File: config.mk
export PLATFORM = asap7
export DESIGN_NAME = i2c_slave_regs
export DESIGN_NICKNAME = d
export VERILOG_FILES = /design/src/rtl/i2c_pkg.sv /design/src/rtl/i2c_in_sync.sv /design/src/rtl/i2c_slave_regs.sv
export SDC_FILE = /design/constraint.sdc
export NUM_CORES = 1
export LEC_CHECK = 0
export BUFFER_PORTS_ARGS = -buffer_cell BUFx2_ASAP7_75t_R
export CAP_MARGIN = 20
export CORE_AREA = 1 1 16.2 16.4
export CORNER = TC
export DETAILED_ROUTE_END_ITERATION = 16
export DIE_AREA = 0 0 17.2 17.4
export PLACE_DENSITY_LB_ADDON = 0.08
export SLEW_MARGIN = 20
export SYNTH_ARGS = -nofsm -noshare
export SYNTH_HDL_FRONTEND = slang
export SYNTH_SLANG_ARGS = --single-unit
File: constraint.sdc
# times in ps, capacitances in fF
create_clock -name PCLK -period 430 [get_ports PCLK]
set_input_delay 21.5 -clock PCLK [delete_from_list [all_inputs] [get_ports PCLK]]
set_output_delay 21.5 -clock PCLK [all_outputs]
set_load 1 [all_outputs]
File: src/rtl/i2c_pkg.sv
// Shared types and bus constants for the I2C register target.
`timescale 1ns/1ps
package i2c_pkg;

  typedef enum logic [3:0] {
    S_IDLE,
    S_ADDR,
    S_ADDR_ACK,
    S_PTR,
    S_PTR_ACK,
    S_WDATA,
    S_WDATA_ACK,
    S_RDATA,
    S_RDATA_ACK,
    S_IGNORE
  } i2c_slv_state_t;

  localparam logic ACK  = 1'b0;
  localparam logic NACK = 1'b1;

endpackage

File: src/rtl/i2c_in_sync.sv
// Pad synchronizer for scl/sda plus edge and START/STOP detection on the
// synchronized levels.
`timescale 1ns/1ps
module i2c_in_sync #(
  parameter int SYNC_STAGES = 2
) (
  input  logic i_clk,
  input  logic i_rst_n,
  input  logic i_scl,
  input  logic i_sda,
  output logic o_sda,
  output logic o_scl_rise,
  output logic o_scl_fall,
  output logic o_start,
  output logic o_stop
);

  logic [SYNC_STAGES-1:0] r_scl_sync;
  logic [SYNC_STAGES-1:0] r_sda_sync;
  logic                   r_scl_d;
  logic                   r_sda_d;
  logic                   w_scl;
  logic                   w_sda;

  // Idle bus level is high, so reset preloads ones to avoid a false START.
  always_ff @(posedge i_clk) begin
    if (!i_rst_n) begin
      r_scl_sync <= '1;
      r_sda_sync <= '1;
      r_scl_d    <= 1'b1;
      r_sda_d    <= 1'b1;
    end else begin
      r_scl_sync <= {r_scl_sync[SYNC_STAGES-2:0], i_scl};
      r_sda_sync <= {r_sda_sync[SYNC_STAGES-2:0], i_sda};
      r_scl_d    <= w_scl;
      r_sda_d    <= w_sda;
    end
  end

  assign w_scl      = r_scl_sync[SYNC_STAGES-1];
  assign w_sda      = r_sda_sync[SYNC_STAGES-1];
  assign o_sda      = w_sda;
  assign o_scl_rise = w_scl & ~r_scl_d;
  assign o_scl_fall = ~w_scl & r_scl_d;
  // scl must be high on both samples so an sda edge racing an scl edge is not misread.
  assign o_start    = w_scl & r_scl_d & r_sda_d & ~w_sda;
  assign o_stop     = w_scl & r_scl_d & ~r_sda_d & w_sda;

endmodule

File: src/rtl/i2c_slave_regs.sv
// I2C target exposing NUM_REGS byte registers behind an auto-incrementing
// pointer; sda is driven open-drain, scl is never stretched.
`timescale 1ns/1ps
module i2c_slave_regs
  import i2c_pkg::*;
#(
  parameter logic [6:0] SLAVE_ADDR  = 7'h50,
  parameter int         NUM_REGS    = 16,
  parameter int         SYNC_STAGES = 2
) (
  input  logic                        PCLK,
  input  logic                        PRESETn,
  input  logic                        scl_i,
  input  logic                        sda_i,
  output logic                        sda_oe,
  output logic                        busy,
  output logic                        wr_stb,
  output logic [$clog2(NUM_REGS)-1:0] wr_addr,
  output logic [7:0]                  wr_data
);

  localparam int PW = $clog2(NUM_REGS);

  logic           w_sda;
  logic           w_scl_rise;
  logic           w_scl_fall;
  logic           w_start;
  logic           w_stop;

  i2c_slv_state_t r_state;
  logic [7:0]     r_shift;
  logic [3:0]     r_cnt;
  logic [PW-1:0]  r_ptr;
  logic           r_rw;
  logic           r_ack_drv;
  logic [7:0]     r_regs [NUM_REGS];

  logic [7:0]     w_byte;
  logic [PW-1:0]  w_ptr_nxt;
  logic [7:0]     w_rd_cur;
  logic [7:0]     w_rd_nxt;
  logic           w_addr_hit;

  i2c_in_sync #(
    .SYNC_STAGES(SYNC_STAGES)
  ) u_sync (
    .i_clk     (PCLK),
    .i_rst_n   (PRESETn),
    .i_scl     (scl_i),
    .i_sda     (sda_i),
    .o_sda     (w_sda),
    .o_scl_rise(w_scl_rise),
    .o_scl_fall(w_scl_fall),
    .o_start   (w_start),
    .o_stop    (w_stop)
  );

  assign w_byte     = {r_shift[6:0], w_sda};
  assign w_ptr_nxt  = r_ptr + 1'b1;
  assign w_rd_cur   = r_regs[r_ptr];
  assign w_rd_nxt   = r_regs[w_ptr_nxt];
  // Address 0 is the general call, which this target never claims.
  assign w_addr_hit = (w_byte[7:1] == SLAVE_ADDR) && (w_byte[7:1] != 7'd0);

  always_ff @(posedge PCLK) begin
    if (!PRESETn) begin
      r_state   <= S_IDLE;
      r_shift   <= 8'h00;
      r_cnt     <= 4'd0;
      r_ptr     <= '0;
      r_rw      <= 1'b0;
      r_ack_drv <= 1'b0;
      sda_oe    <= 1'b0;
      busy      <= 1'b0;
      wr_stb    <= 1'b0;
      wr_addr   <= '0;
      wr_data   <= 8'h00;
      for (int i = 0; i < NUM_REGS; i++) begin
        r_regs[i] <= 8'h00;
      end
    end else begin
      wr_stb <= 1'b0;
      if (w_start) begin
        r_state   <= S_ADDR;
        r_cnt     <= 4'd0;
        r_ack_drv <= 1'b0;
        sda_oe    <= 1'b0;
      end else if (w_stop) begin
        r_state   <= S_IDLE;
        r_ack_drv <= 1'b0;
        sda_oe    <= 1'b0;
        busy      <= 1'b0;
      end else begin
        case (r_state)
          S_IDLE, S_IGNORE: begin
            sda_oe <= 1'b0;
          end

          S_ADDR: begin
            if (w_scl_rise) begin
              r_shift <= w_byte;
              r_cnt   <= r_cnt + 4'd1;
              if (r_cnt == 4'd7) begin
                r_cnt <= 4'd0;
                if (w_addr_hit) begin
                  r_state <= S_ADDR_ACK;
                  r_rw    <= w_byte[0];
                  busy    <= 1'b1;
                end else begin
                  r_state <= S_IGNORE;
                  busy    <= 1'b0;
                end
              end
            end
          end

          S_PTR: begin
            if (w_scl_rise) begin
              r_shift <= w_byte;
              r_cnt   <= r_cnt + 4'd1;
              if (r_cnt == 4'd7) begin
                r_cnt   <= 4'd0;
                r_ptr   <= w_byte[PW-1:0];
                r_state <= S_PTR_ACK;
              end
            end
          end

          S_WDATA: begin
            if (w_scl_rise) begin
              r_shift <= w_byte;
              r_cnt   <= r_cnt + 4'd1;
              if (r_cnt == 4'd7) begin
                r_cnt         <= 4'd0;
                r_regs[r_ptr] <= w_byte;
                wr_stb        <= 1'b1;
                wr_addr       <= r_ptr;
                wr_data       <= w_byte;
                r_ptr         <= w_ptr_nxt;
                r_state       <= S_WDATA_ACK;
              end
            end
          end

          // ACK slot spans one scl period: asserted on the first fall, released on the second.
          S_ADDR_ACK, S_PTR_ACK, S_WDATA_ACK: begin
            if (w_scl_fall) begin
              if (!r_ack_drv) begin
                r_ack_drv <= 1'b1;
                sda_oe    <= ~ACK;
              end else begin
                r_ack_drv <= 1'b0;
                sda_oe    <= 1'b0;
                r_cnt     <= 4'd0;
                if (r_state == S_ADDR_ACK && r_rw) begin
                  // The fall that ends the ACK also launches the first read bit.
                  sda_oe  <= ~w_rd_cur[7];
                  r_shift <= {w_rd_cur[6:0], 1'b0};
                  r_cnt   <= 4'd1;
                  r_state <= S_RDATA;
                end else if (r_state == S_ADDR_ACK) begin
                  r_state <= S_PTR;
                end else begin
                  r_state <= S_WDATA;
                end
              end
            end
          end

          S_RDATA: begin
            if (w_scl_fall) begin
              if (r_cnt == 4'd8) begin
                sda_oe  <= 1'b0;
                r_cnt   <= 4'd0;
                r_state <= S_RDATA_ACK;
              end else begin
                sda_oe  <= ~r_shift[7];
                r_shift <= {r_shift[6:0], 1'b0};
                r_cnt   <= r_cnt + 4'd1;
              end
            end
          end

          S_RDATA_ACK: begin
            sda_oe <= 1'b0;
            if (w_scl_rise) begin
              if (w_sda == ACK) begin
                r_ptr   <= w_ptr_nxt;
                r_shift <= w_rd_nxt;
                r_cnt   <= 4'd0;
                r_state <= S_RDATA;
              end else begin
                busy    <= 1'b0;
                r_state <= S_IGNORE;
              end
            end
          end

          default: begin
            sda_oe  <= 1'b0;
            r_state <= S_IDLE;
          end
        endcase
      end
    end
  end

endmodule

==> flow_metrics.py, run 1 <==
metrics = {
    "clocking": {
        "clock-sinks": 175,
        "h-tree-depth": 4,
        "cts_root_buf": "BUFx4",
        "post_cts.repair.setup_buffers": 0,
        "clkLatencyLatePin_ps": 87,
        "numCtsBuffers": 17,
        "clock_path_buffers": 2,
        "cts_tree": "done",
        "postCtsHoldBufs": 7,
        "cts.repair.resized": 0,
        "clkTransAtPathRegs_ps": 20,
    },
    "placed_design": {
        "hpwl_microns": 2350,
        "finalWeightedCongestion": 0.643,
        "io_buffers": 18,
        "placed_cell_area_sq_um": 142,
    },
    "finish": {
        "nFillCells": 1277,
        "final_cell_area_sq_um": 148,
        "nets": 1076,
        "synthToLayoutAreaGrowth_pct": 3.33,
        "drive_gt1_frac": 0.276,
        "antenna_cells": 0,
    },
    "yosys": {
        "yosysSeqAreaShare": 0.355,
        "synth_fp_nets": 1099,
        "syn_area_per_cell_sq_um": 0.131,
        "ys_warn_count": 1,
        "synth_cells": 1095,
        "ys_types": 48,
        "synth_top_flop_cell": "DFFHQNx1",
        "syn_area_sq_um": 144,
        "synth-seq-cells": 175,
        "ys_async_sr_fraction": 0,
    },
    "timing": {
        "layout_min_cycle_time_ps": 372,
        "fmaxAchievable_mhz": 2690,
        "tightest_slew_ps": 179,
        "finalSetupViolations": 0,
        "skew_ps": 7.32,
        "hold_viol_final": 0,
        "slew-limit-headroom": 0.441,
        "rsz0062_at_grt": "false",
        "maxSlewViolCount": 0,
        "fin_crit_sh": 0.866,
        "fin_setup_tns_ps": 0,
    },
    "grt": {
        "grt_max_degree": 64,
        "grt_pass1_wl_microns": 5030,
        "grt_pass1_vias": 8865,
        "grt-ovfl-total": 0,
        "track_usage": 0.133,
    },
    "routing": {
        "ant_nets": 0,
        "wirelength_microns": 3350,
        "via_count": 10600,
        "via_per_inst": 8.82,
        "drt-pass1-iter-count": 5,
        "post_drt_wl_per_cell_microns": 2.80,
        "drc": 0,
        "dr.first_iter.drc_count": 316,
    },
    "power": {
        "ir_drop_mv": 4.48,
        "p_clk_frac": 0.271,
        "leakagePower_nw": 145,
        "combPwrFrac": 0.336,
        "p_int_uw": 882,
        "p_switching_uw": 531,
        "switching_share": 0.376,
        "power_mw": 1.41,
        "power_frac_seq": 0.393,
        "powerDensity_nw_per_um2": 9520,
    },
    "critical_path": {
        "worstPathMaxFanout": 17,
        "worstPathRequired_ps": 506,
        "crit_type": "reg -> reg",
        "cp.arrival_ps": 448,
        "startpoint_type": "register",
        "end_kind": "register",
    },
    "die": {
        "die_x_microns": 17.2,
        "core_sq_um": 229,
        "initial_core_util": 0.626,
        "die_area_sq_um": 299,
        "die_h_microns": 17.4,
        "ioPinCount": 19,
        "rows": 56,
    },
    "run": {
        "maxCapViolCount": 0,
    },
    "run_status": {
        "status": "complete, no violations",
    },
    "min_path": {
        "hold_path_class": "in -> reg",
    },
}
[final cells by class]
class	count	area, sq um	share of cell area
well taps	112	3.27	0.0220
clock buffers	18	3.44	0.0232
inverters	110	4.86	0.0327
repair buffers	56	4.71	0.0317
clock inverters	14	2.14	0.0144
flip-flops and latches	175	51.1	0.344
multi-input cells	712	78.9	0.532
[power groups by stage]
stage / registers (mW) / clock network, mW / logic (mW)
2_1_floorplan: 0.551 / 0 / 0.471
3_3_place_gp: 0.572 / 0 / 0.465
3_5_place_dp: 0.573 / 0 / 0.466
4_1_cts: 0.555 / 0.384 / 0.468
5_1_grt: 0.556 / 0.399 / 0.489
6_report: 0.555 / 0.383 / 0.474
[Yosys cell counts, types with 4 or more instances]
library cell  count  area, sq um
DFFHQNx1        175         51.0
BUFx3            21         1.84
AO222x2           7         1.22
AND2x2           48         4.20
BUFx6f            5        0.729
OAI21x1          11         1.28
OA211x2         107         12.5
AND3x1           28         2.45
AND4x1           21         2.14
OAI22x1         121         17.6
INVx1           107         4.68
AOI211x1         15         2.62
OR3x1            32         2.80
OA21x2            7        0.714
BUFx2            63         4.59
NAND2x1         113         9.89
AOI21x1           8        0.933
OR2x2            11        0.962
AO33x2            6        0.875
AO21x1           97         8.49
BUFx8             5        0.875
AO221x1           4        0.583
OR4x1            11         1.12
AO32x1           11         1.28
NOR2x1           25         2.19
[worst max-delay path, stage by stage (launching register included)]
cell and delay [ps]:
DFFHQNx1 93, INVx2 40, AND2x2 54, AND4x1 72, AO21x1 72, OAI22x1 24
[routing by layer]
metal	wire, microns	share of wire	GRT usage
M2	1270	0.38	0.331
M3	1620	0.48	0.267
M4	417	0.12	0.0299
M5	38	0.011	0.0187
M6	0	0	0
M7	0	0	0
[path summary, 6_finish.rpt]
check	cells past startpoint	slack, ps	from	end
worst min register to register	1	47	u_sync.r_sda_sync[0]	u_sync.r_sda_sync[1]
worst max register to register	5	58	r_state[0]	r_regs[5][2]
worst max-delay path	5	58	r_state[0]	r_regs[5][2]
worst min-delay path	4	6	PRESETn	u_sync.r_scl_d
[per-stage QoR]
step,setup WS [ps],cells,hold slack [ps],util
floorplan,120,1095,31.6,-
global placement,70.5,1158,47.7,0.620
detailed placement,68.3,1158,46.9,0.620
CTS,60.3,1197,5.24,0.647
global route,42.8,1197,5.18,0.647
finish,57.8,1197,5.88,0.647
[state kept, by name, summed over array words and instances (netlist names), named ones only]
| name | count |
|---|---|
| busy | 1 |
| u_sync.r_scl_sync | 2 |
| r_rw | 1 |
| wr_addr | 4 |
| r_state | 4 |
| r_ack_drv | 1 |
| u_sync.r_sda_d | 1 |
| r_cnt | 4 |
| u_sync.r_scl_d | 1 |
| r_regs | 128 |
| wr_data | 8 |
| u_sync.r_sda_sync | 2 |
| sda_oe | 1 |
| wr_stb | 1 |
| r_ptr | 4 |
| r_shift | 8 |
[cell usage in the layout, fill, tap and decap left out, types with 3 or more instances in the layout]
cell	instances
OAI21x1	11
OAI22x1	121
AND4x1	21
AOI21x1	8
XNOR2x2	3
DFFHQNx1	173
BUFx2	26
AOI211x1	15
CKINVDCx5p33	3
BUFx10	16
INVx2	3
OR3x1	32
INVx3	7
OR2x2	11
AND5x2	3
AND3x1	28
AO33x2	6
OA21x2	7
BUFx3	28
AO21x1	97
AO222x2	7
AO221x1	4
BUFx6f	3
NOR2x1	25
AND2x2	48
INVx1	107
NAND2x1	113
OA211x2	107
AO32x1	11
OR4x1	11
OR4x2	3
[kinds of logic after synthesis]
| group | after synthesis | share of synthesized area |
|---|---|---|
| simple gates | 309 | 0.203 |
| flops | 175 | 0.355 |
| buf+inv | 208 | 0.0952 |
| xor+xnor | 3 | 0.00335 |
| compound gates | 400 | 0.343 |
Power figures use the tool's default switching activity.
==> inputs of run 2 (changes only) <==
--- a/config.mk
+++ b/config.mk
@@ -5,13 +5,13 @@
 export SDC_FILE = /design/constraint.sdc
 export NUM_CORES = 1
 export LEC_CHECK = 0
-export BUFFER_PORTS_ARGS = -buffer_cell BUFx2_ASAP7_75t_R
 export CAP_MARGIN = 20
-export CORE_AREA = 1 1 16.2 16.4
+export CORE_AREA = 1 1 16.1 16.3
 export CORNER = TC
 export DETAILED_ROUTE_END_ITERATION = 16
-export DIE_AREA = 0 0 17.2 17.4
-export PLACE_DENSITY_LB_ADDON = 0.08
+export DIE_AREA = 0 0 17.1 17.3
+export DONT_BUFFER_PORTS = 1
+export PLACE_DENSITY = 0.93
 export SLEW_MARGIN = 20
 export SYNTH_ARGS = -nofsm -noshare
 export SYNTH_HDL_FRONTEND = slang
==> run 2 against run 1 <==
Net effect:
- sequential power is 1% lower
- largest cell class unchanged
- critical path type unchanged
- via count increased by 1.8%
- first-iteration DRC count up 21%
- combinational power increased by 2%
- setup slack worse by 2.8 ps
- die area is 1.2% lower
==> flow_metrics.py, run 2 (synthesis gave the netlist of run 1 again) <==
metrics = {
    "timing": {
        "maxSlewViolCount": 0,
        "fin_setup_tns_ps": 0,
        "rsz0062_at_grt": "false",
        "hold_viol_final": 0,
        "skew_ps": 6.25,
        "finalSetupViolations": 0,
        "tightest_slew_ps": 221,
        "fin_crit_sh": 0.872,
        "fmaxAchievable_mhz": 2670,
        "layout_min_cycle_time_ps": 375,
        "fin_hold_ws_ps": 2.82,
        "slew-limit-headroom": 0.308,
    },
    "routing": {
        "wirelength_microns": 3240,
        "drc": 0,
        "via_per_inst": 9.14,
        "via_count": 10800,
        "drt-pass1-iter-count": 7,
        "ant_nets": 0,
        "dr.first_iter.drc_count": 381,
        "post_drt_wl_per_cell_microns": 2.76,
        "wl_m4_microns": 532,
        "m3_wirelength_microns": 1620,
        "drt-m2-wl_microns": 1030,
    },
    "clocking": {
        "cts_tree": "done",
        "clkLatencyLatePin_ps": 89,
        "clock-sinks": 175,
        "cts_root_buf": "BUFx4",
        "h-tree-depth": 4,
        "clock_path_buffers": 2,
        "numCtsBuffers": 17,
        "cts.repair.resized": 0,
        "postCtsHoldBufs": 11,
        "post_cts.repair.setup_buffers": 0,
        "clkTransAtPathRegs_ps": 18,
    },
    "critical_path": {
        "cp_slowest_stage_delay_ps": 77,
        "crit_type": "reg -> reg",
        "worst-path-buf-inv": 1,
        "end_kind": "register",
        "cp_top_family": "simple AND/OR/NAND/NOR gates",
        "startpoint_type": "register",
        "rr_worst_depth": 5,
        "crit_chain": "INVx1, AND5x2, AND4x1, AO21x1, OAI22x1",
        "startpoint": "u_sync.r_scl_sync[1]",
        "crit_cells": 5,
        "slowest_stage": "AND4x1",
        "worstPathMaxFanout": 19,
        "r2r-end": "r_regs[1][3]",
        "worstPathRequired_ps": 507,
        "r2r_start": "u_sync.r_scl_sync[1]",
        "rrSetupSlack_ps": 55,
        "cp.arrival_ps": 452,
    },
    "finish": {
        "drive_gt1_frac": 0.262,
        "final_cell_mix": "DFFHQNx1, OAI22x1, NAND2x1",
        "synthToLayoutAreaGrowth_pct": 2.33,
        "largest_register_ff_count": 128,
        "nFillCells": 1001,
        "final_cell_area_sq_um": 147,
        "antenna_cells": 0,
        "nets": 1055,
        "final_common_cell": "DFFHQNx1",
        "reg.largest.list": "r_regs x128, r_shift x8, wr_data x8",
        "regMostFlops": "r_regs",
    },
    "die": {
        "die_h_microns": 17.3,
        "ioPinCount": 19,
        "die_area_sq_um": 296,
        "rows": 56,
        "core_sq_um": 228,
        "initial_core_util": 0.630,
        "die_x_microns": 17.1,
    },
    "grt": {
        "grt_pass1_wl_microns": 4960,
        "grt-ovfl-total": 0,
        "track_usage": 0.130,
        "grt_pass1_vias": 9165,
        "grt_max_degree": 65,
    },
    "min_path": {
        "hold_start": "PRESETn",
        "hold_path_class": "in -> reg",
        "holdPathEnd": "u_sync.r_sda_sync[1]",
        "holdPathStages": 3,
    },
    "power": {
        "power_mw": 1.45,
        "ir_drop_mv": 4.71,
        "leakagePower_nw": 143,
        "powerDensity_nw_per_um2": 9900,
    },
    "placed_design": {
        "io_buffers": 0,
        "placed_cell_area_sq_um": 140,
        "hpwl_microns": 2230,
        "finalWeightedCongestion": 0.656,
    },
    "run_status": {
        "status": "complete, no violations",
    },
    "run": {
        "maxCapViolCount": 0,
    },
}
-- run 2: changes by cell type in the layout (fill, tap and decap cells not counted), sizes merged --
cell / change
INV: -2
CKINVDC: -2
BUF: -17
-- run 2: worst max path at each step --
stage | to | slack, ps
final | r_regs[1][3] | 55
after floorplan | r_shift[0] | 120
after global routing | r_regs[13][2] | 48
after CTS | r_regs[5][5] | 64
after global placement | r_regs[11][2] | 79
after detailed placement | r_regs[11][3] | 75
-- run 2: tightest hold or removal path: cells and delay by family --
family | cells | cell delay (ps)
simple gates | 1 | 16
buf+inv | 2 | 65
-- run 2: stage by stage --
stage | instances | utilization | worst slack (ps)
2_1_floorplan | 1095 | - | 120
3_3_place_gp | 1133 | 0.616 | 79.2
3_5_place_dp | 1133 | 0.616 | 74.8
4_1_cts | 1176 | 0.645 | 64.1
5_1_grt | 1176 | 0.645 | 47.9
6_report | 1176 | 0.645 | 55.0
-- run 2: final cells by class --
cell class / instances / area, sq um / area share
multi-input combinational: 712 / 78.9 / 0.537
sequential: 175 / 51.1 / 0.347
inverter: 110 / 4.86 / 0.0330
clock buffer: 22 / 4.32 / 0.0294
tap: 112 / 3.27 / 0.0222
timing repair buffer: 35 / 3.02 / 0.0205
clock inverter: 10 / 1.53 / 0.0104
-- run 2: report_power, final --
part / internal (mW) / total, mW / switching, mW
registers: 0.519 / 0.547 / 0.0280
clock network: 0.222 / 0.423 / 0.201
logic: 0.179 / 0.485 / 0.306
total: 0.920 / 1.45 / 0.535
-- run 2: per-layer routing --
layer  vias up  GRT usage  part of all wire
M5           4     0.0200             0.016
M1        3873          -                 -
M3        1023      0.271              0.50
M7           -   0.000575           0.00062
M4          85     0.0361              0.16
M2        5762      0.302              0.32
M6           4          0                 0
==> inputs of run 3 (changes only) <==
--- a/config.mk
+++ b/config.mk
@@ -12,6 +12,7 @@
 export DIE_AREA = 0 0 17.1 17.3
 export DONT_BUFFER_PORTS = 1
 export PLACE_DENSITY = 0.93
+export RECOVER_POWER = 25
 export SLEW_MARGIN = 20
 export SYNTH_ARGS = -nofsm -noshare
 export SYNTH_HDL_FRONTEND = slang
==> run 3 against run 2 <==
Net effect:
- setup slack worse by 17 ps
- critical path type unchanged
- power shrank 0.32%
- clock power about the same
- highest routed layer unchanged
==> flow_metrics.py, run 3 (synthesis gave the netlist of run 1 again) <==
metrics = {
    "routing": {
        "ant_nets": 0,
        "dr.first_iter.drc_count": 429,
        "wl_m4_microns": 525,
        "drt-pass1-iter-count": 6,
        "post_drt_wl_per_cell_microns": 2.76,
        "m3_wirelength_microns": 1640,
        "via_count": 10600,
        "via_per_inst": 9.02,
        "drc": 0,
        "wirelength_microns": 3250,
        "drt-m2-wl_microns": 1030,
    },
    "critical_path": {
        "crit_chain": "INVx1, AND4x1, AND3x1, AO21x1, OAI22x1",
        "end_kind": "register",
        "crit_cells": 5,
        "worstSetupEndpoint": "r_regs[11][4]",
        "worstPathRequired_ps": 507,
        "rr_worst_depth": 5,
        "worstPathMaxFanout": 12,
        "rrSetupSlack_ps": 38,
        "cp_slowest_stage_delay_ps": 88,
        "startpoint": "r_state[0]",
        "cp_top_family": "simple AND/OR/NAND/NOR gates",
        "startpoint_type": "register",
        "slowest_stage": "DFFHQNx1",
        "cp.arrival_ps": 469,
        "r2r-end": "r_regs[11][4]",
        "r2r_start": "r_state[0]",
        "worst-path-buf-inv": 1,
        "crit_type": "reg -> reg",
    },
    "grt": {
        "track_usage": 0.130,
        "grt_pass1_vias": 9165,
        "grt_pass1_wl_microns": 4960,
        "grt_max_degree": 65,
        "grt-ovfl-total": 0,
    },
    "finish": {
        "nets": 1055,
        "final_cell_mix": "DFFHQNx1, OAI22x1, NAND2x1",
        "drive_gt1_frac": 0.259,
        "final_cell_area_sq_um": 147,
        "antenna_cells": 0,
        "regMostFlops": "r_regs",
        "nFillCells": 1003,
        "largest_register_ff_count": 128,
        "final_common_cell": "DFFHQNx1",
        "reg.largest.list": "r_regs x128, r_shift x8, wr_data x8",
        "synthToLayoutAreaGrowth_pct": 2.21,
        "regArea_sq_um": 51.1,
        "multi_input_area_sq_um": 78.8,
    },
    "timing": {
        "finalSetupViolations": 0,
        "skew_ps": 6.33,
        "fin_setup_tns_ps": 0,
        "fmaxAchievable_mhz": 2550,
        "maxSlewViolCount": 0,
        "rsz0062_at_grt": "false",
        "layout_min_cycle_time_ps": 392,
        "tightest_slew_ps": 221,
        "fin_crit_sh": 0.911,
        "slew-limit-headroom": 0.310,
        "hold_viol_final": 0,
    },
    "die": {
        "die_h_microns": 17.3,
        "core_sq_um": 228,
        "die_x_microns": 17.1,
        "rows": 56,
        "initial_core_util": 0.630,
        "die_area_sq_um": 296,
        "ioPinCount": 19,
    },
    "clocking": {
        "postCtsHoldBufs": 11,
        "clock_path_buffers": 2,
        "cts_tree": "done",
        "clkLatencyLatePin_ps": 88,
        "post_cts.repair.setup_buffers": 0,
        "numCtsBuffers": 17,
        "cts.repair.resized": 0,
        "h-tree-depth": 4,
        "clkTransAtPathRegs_ps": 18,
        "clock-sinks": 175,
        "cts_root_buf": "BUFx4",
    },
    "run_status": {
        "status": "complete, no violations",
    },
    "run": {
        "maxCapViolCount": 0,
    },
    "power": {
        "power_mw": 1.45,
        "powerDensity_nw_per_um2": 9880,
        "leakagePower_nw": 143,
        "ir_drop_mv": 4.72,
    },
    "placed_design": {
        "placed_cell_area_sq_um": 140,
        "hpwl_microns": 2230,
        "io_buffers": 0,
        "finalWeightedCongestion": 0.656,
    },
    "min_path": {
        "hold_path_class": "in -> reg",
        "holdPathStages": 3,
    },
}
## run 3: report_power, final
group / switching [mW] / total [mW] / internal [mW]
clock: 0.201 / 0.423 / 0.222
sequential: 0.0272 / 0.546 / 0.519
combinational: 0.307 / 0.482 / 0.175
total: 0.535 / 1.45 / 0.915
## run 3: final cells by class
cell class / instances / share of cell area
clock inverters: 10 / 0.0104
well taps: 112 / 0.0223
flip-flops and latches: 175 / 0.348
repair buffers: 35 / 0.0204
inverters: 110 / 0.0330
multi-input cells: 712 / 0.537
clock buffers: 22 / 0.0294
## run 3: routing by layer
metal	track usage	share of wire	vias to the layer above
M4	0.0361	0.16	65
M5	0.0200	0.014	4
M6	0	0	2
M3	0.271	0.51	968
M2	0.302	0.32	5697
M1	-	-	3872
M7	0.000575	0.00062	-
## run 3: worst min-delay path by stage
stage / slack [ps] / end / from
after floorplan: 32 / u_sync.r_scl_sync[0] / scl_i
after global placement: 20 / u_sync.r_scl_d / PRESETn
after detailed placement: 21 / u_sync.r_sda_sync[1] / PRESETn
after CTS: 2 / u_sync.r_sda_sync[1] / PRESETn
after global routing: 4 / u_sync.r_sda_sync[1] / PRESETn
final: 3 / u_sync.r_sda_sync[1] / PRESETn
## run 3: per-stage QoR
step           hold WS, ps  cells  setup slack, ps   util
6_report              2.67   1176             38.2  0.644
5_1_grt               4.17   1176             29.3  0.644
4_1_cts               1.90   1176             64.1  0.645
3_5_place_dp          21.1   1133             74.8  0.616
3_3_place_gp          20.1   1133             79.2  0.616
2_1_floorplan         31.6   1095              120      -
## run 3: worst min-delay path, stage by stage
cell	delay [ps]
BUFx2	14
BUFx2	51
NAND2x1	16
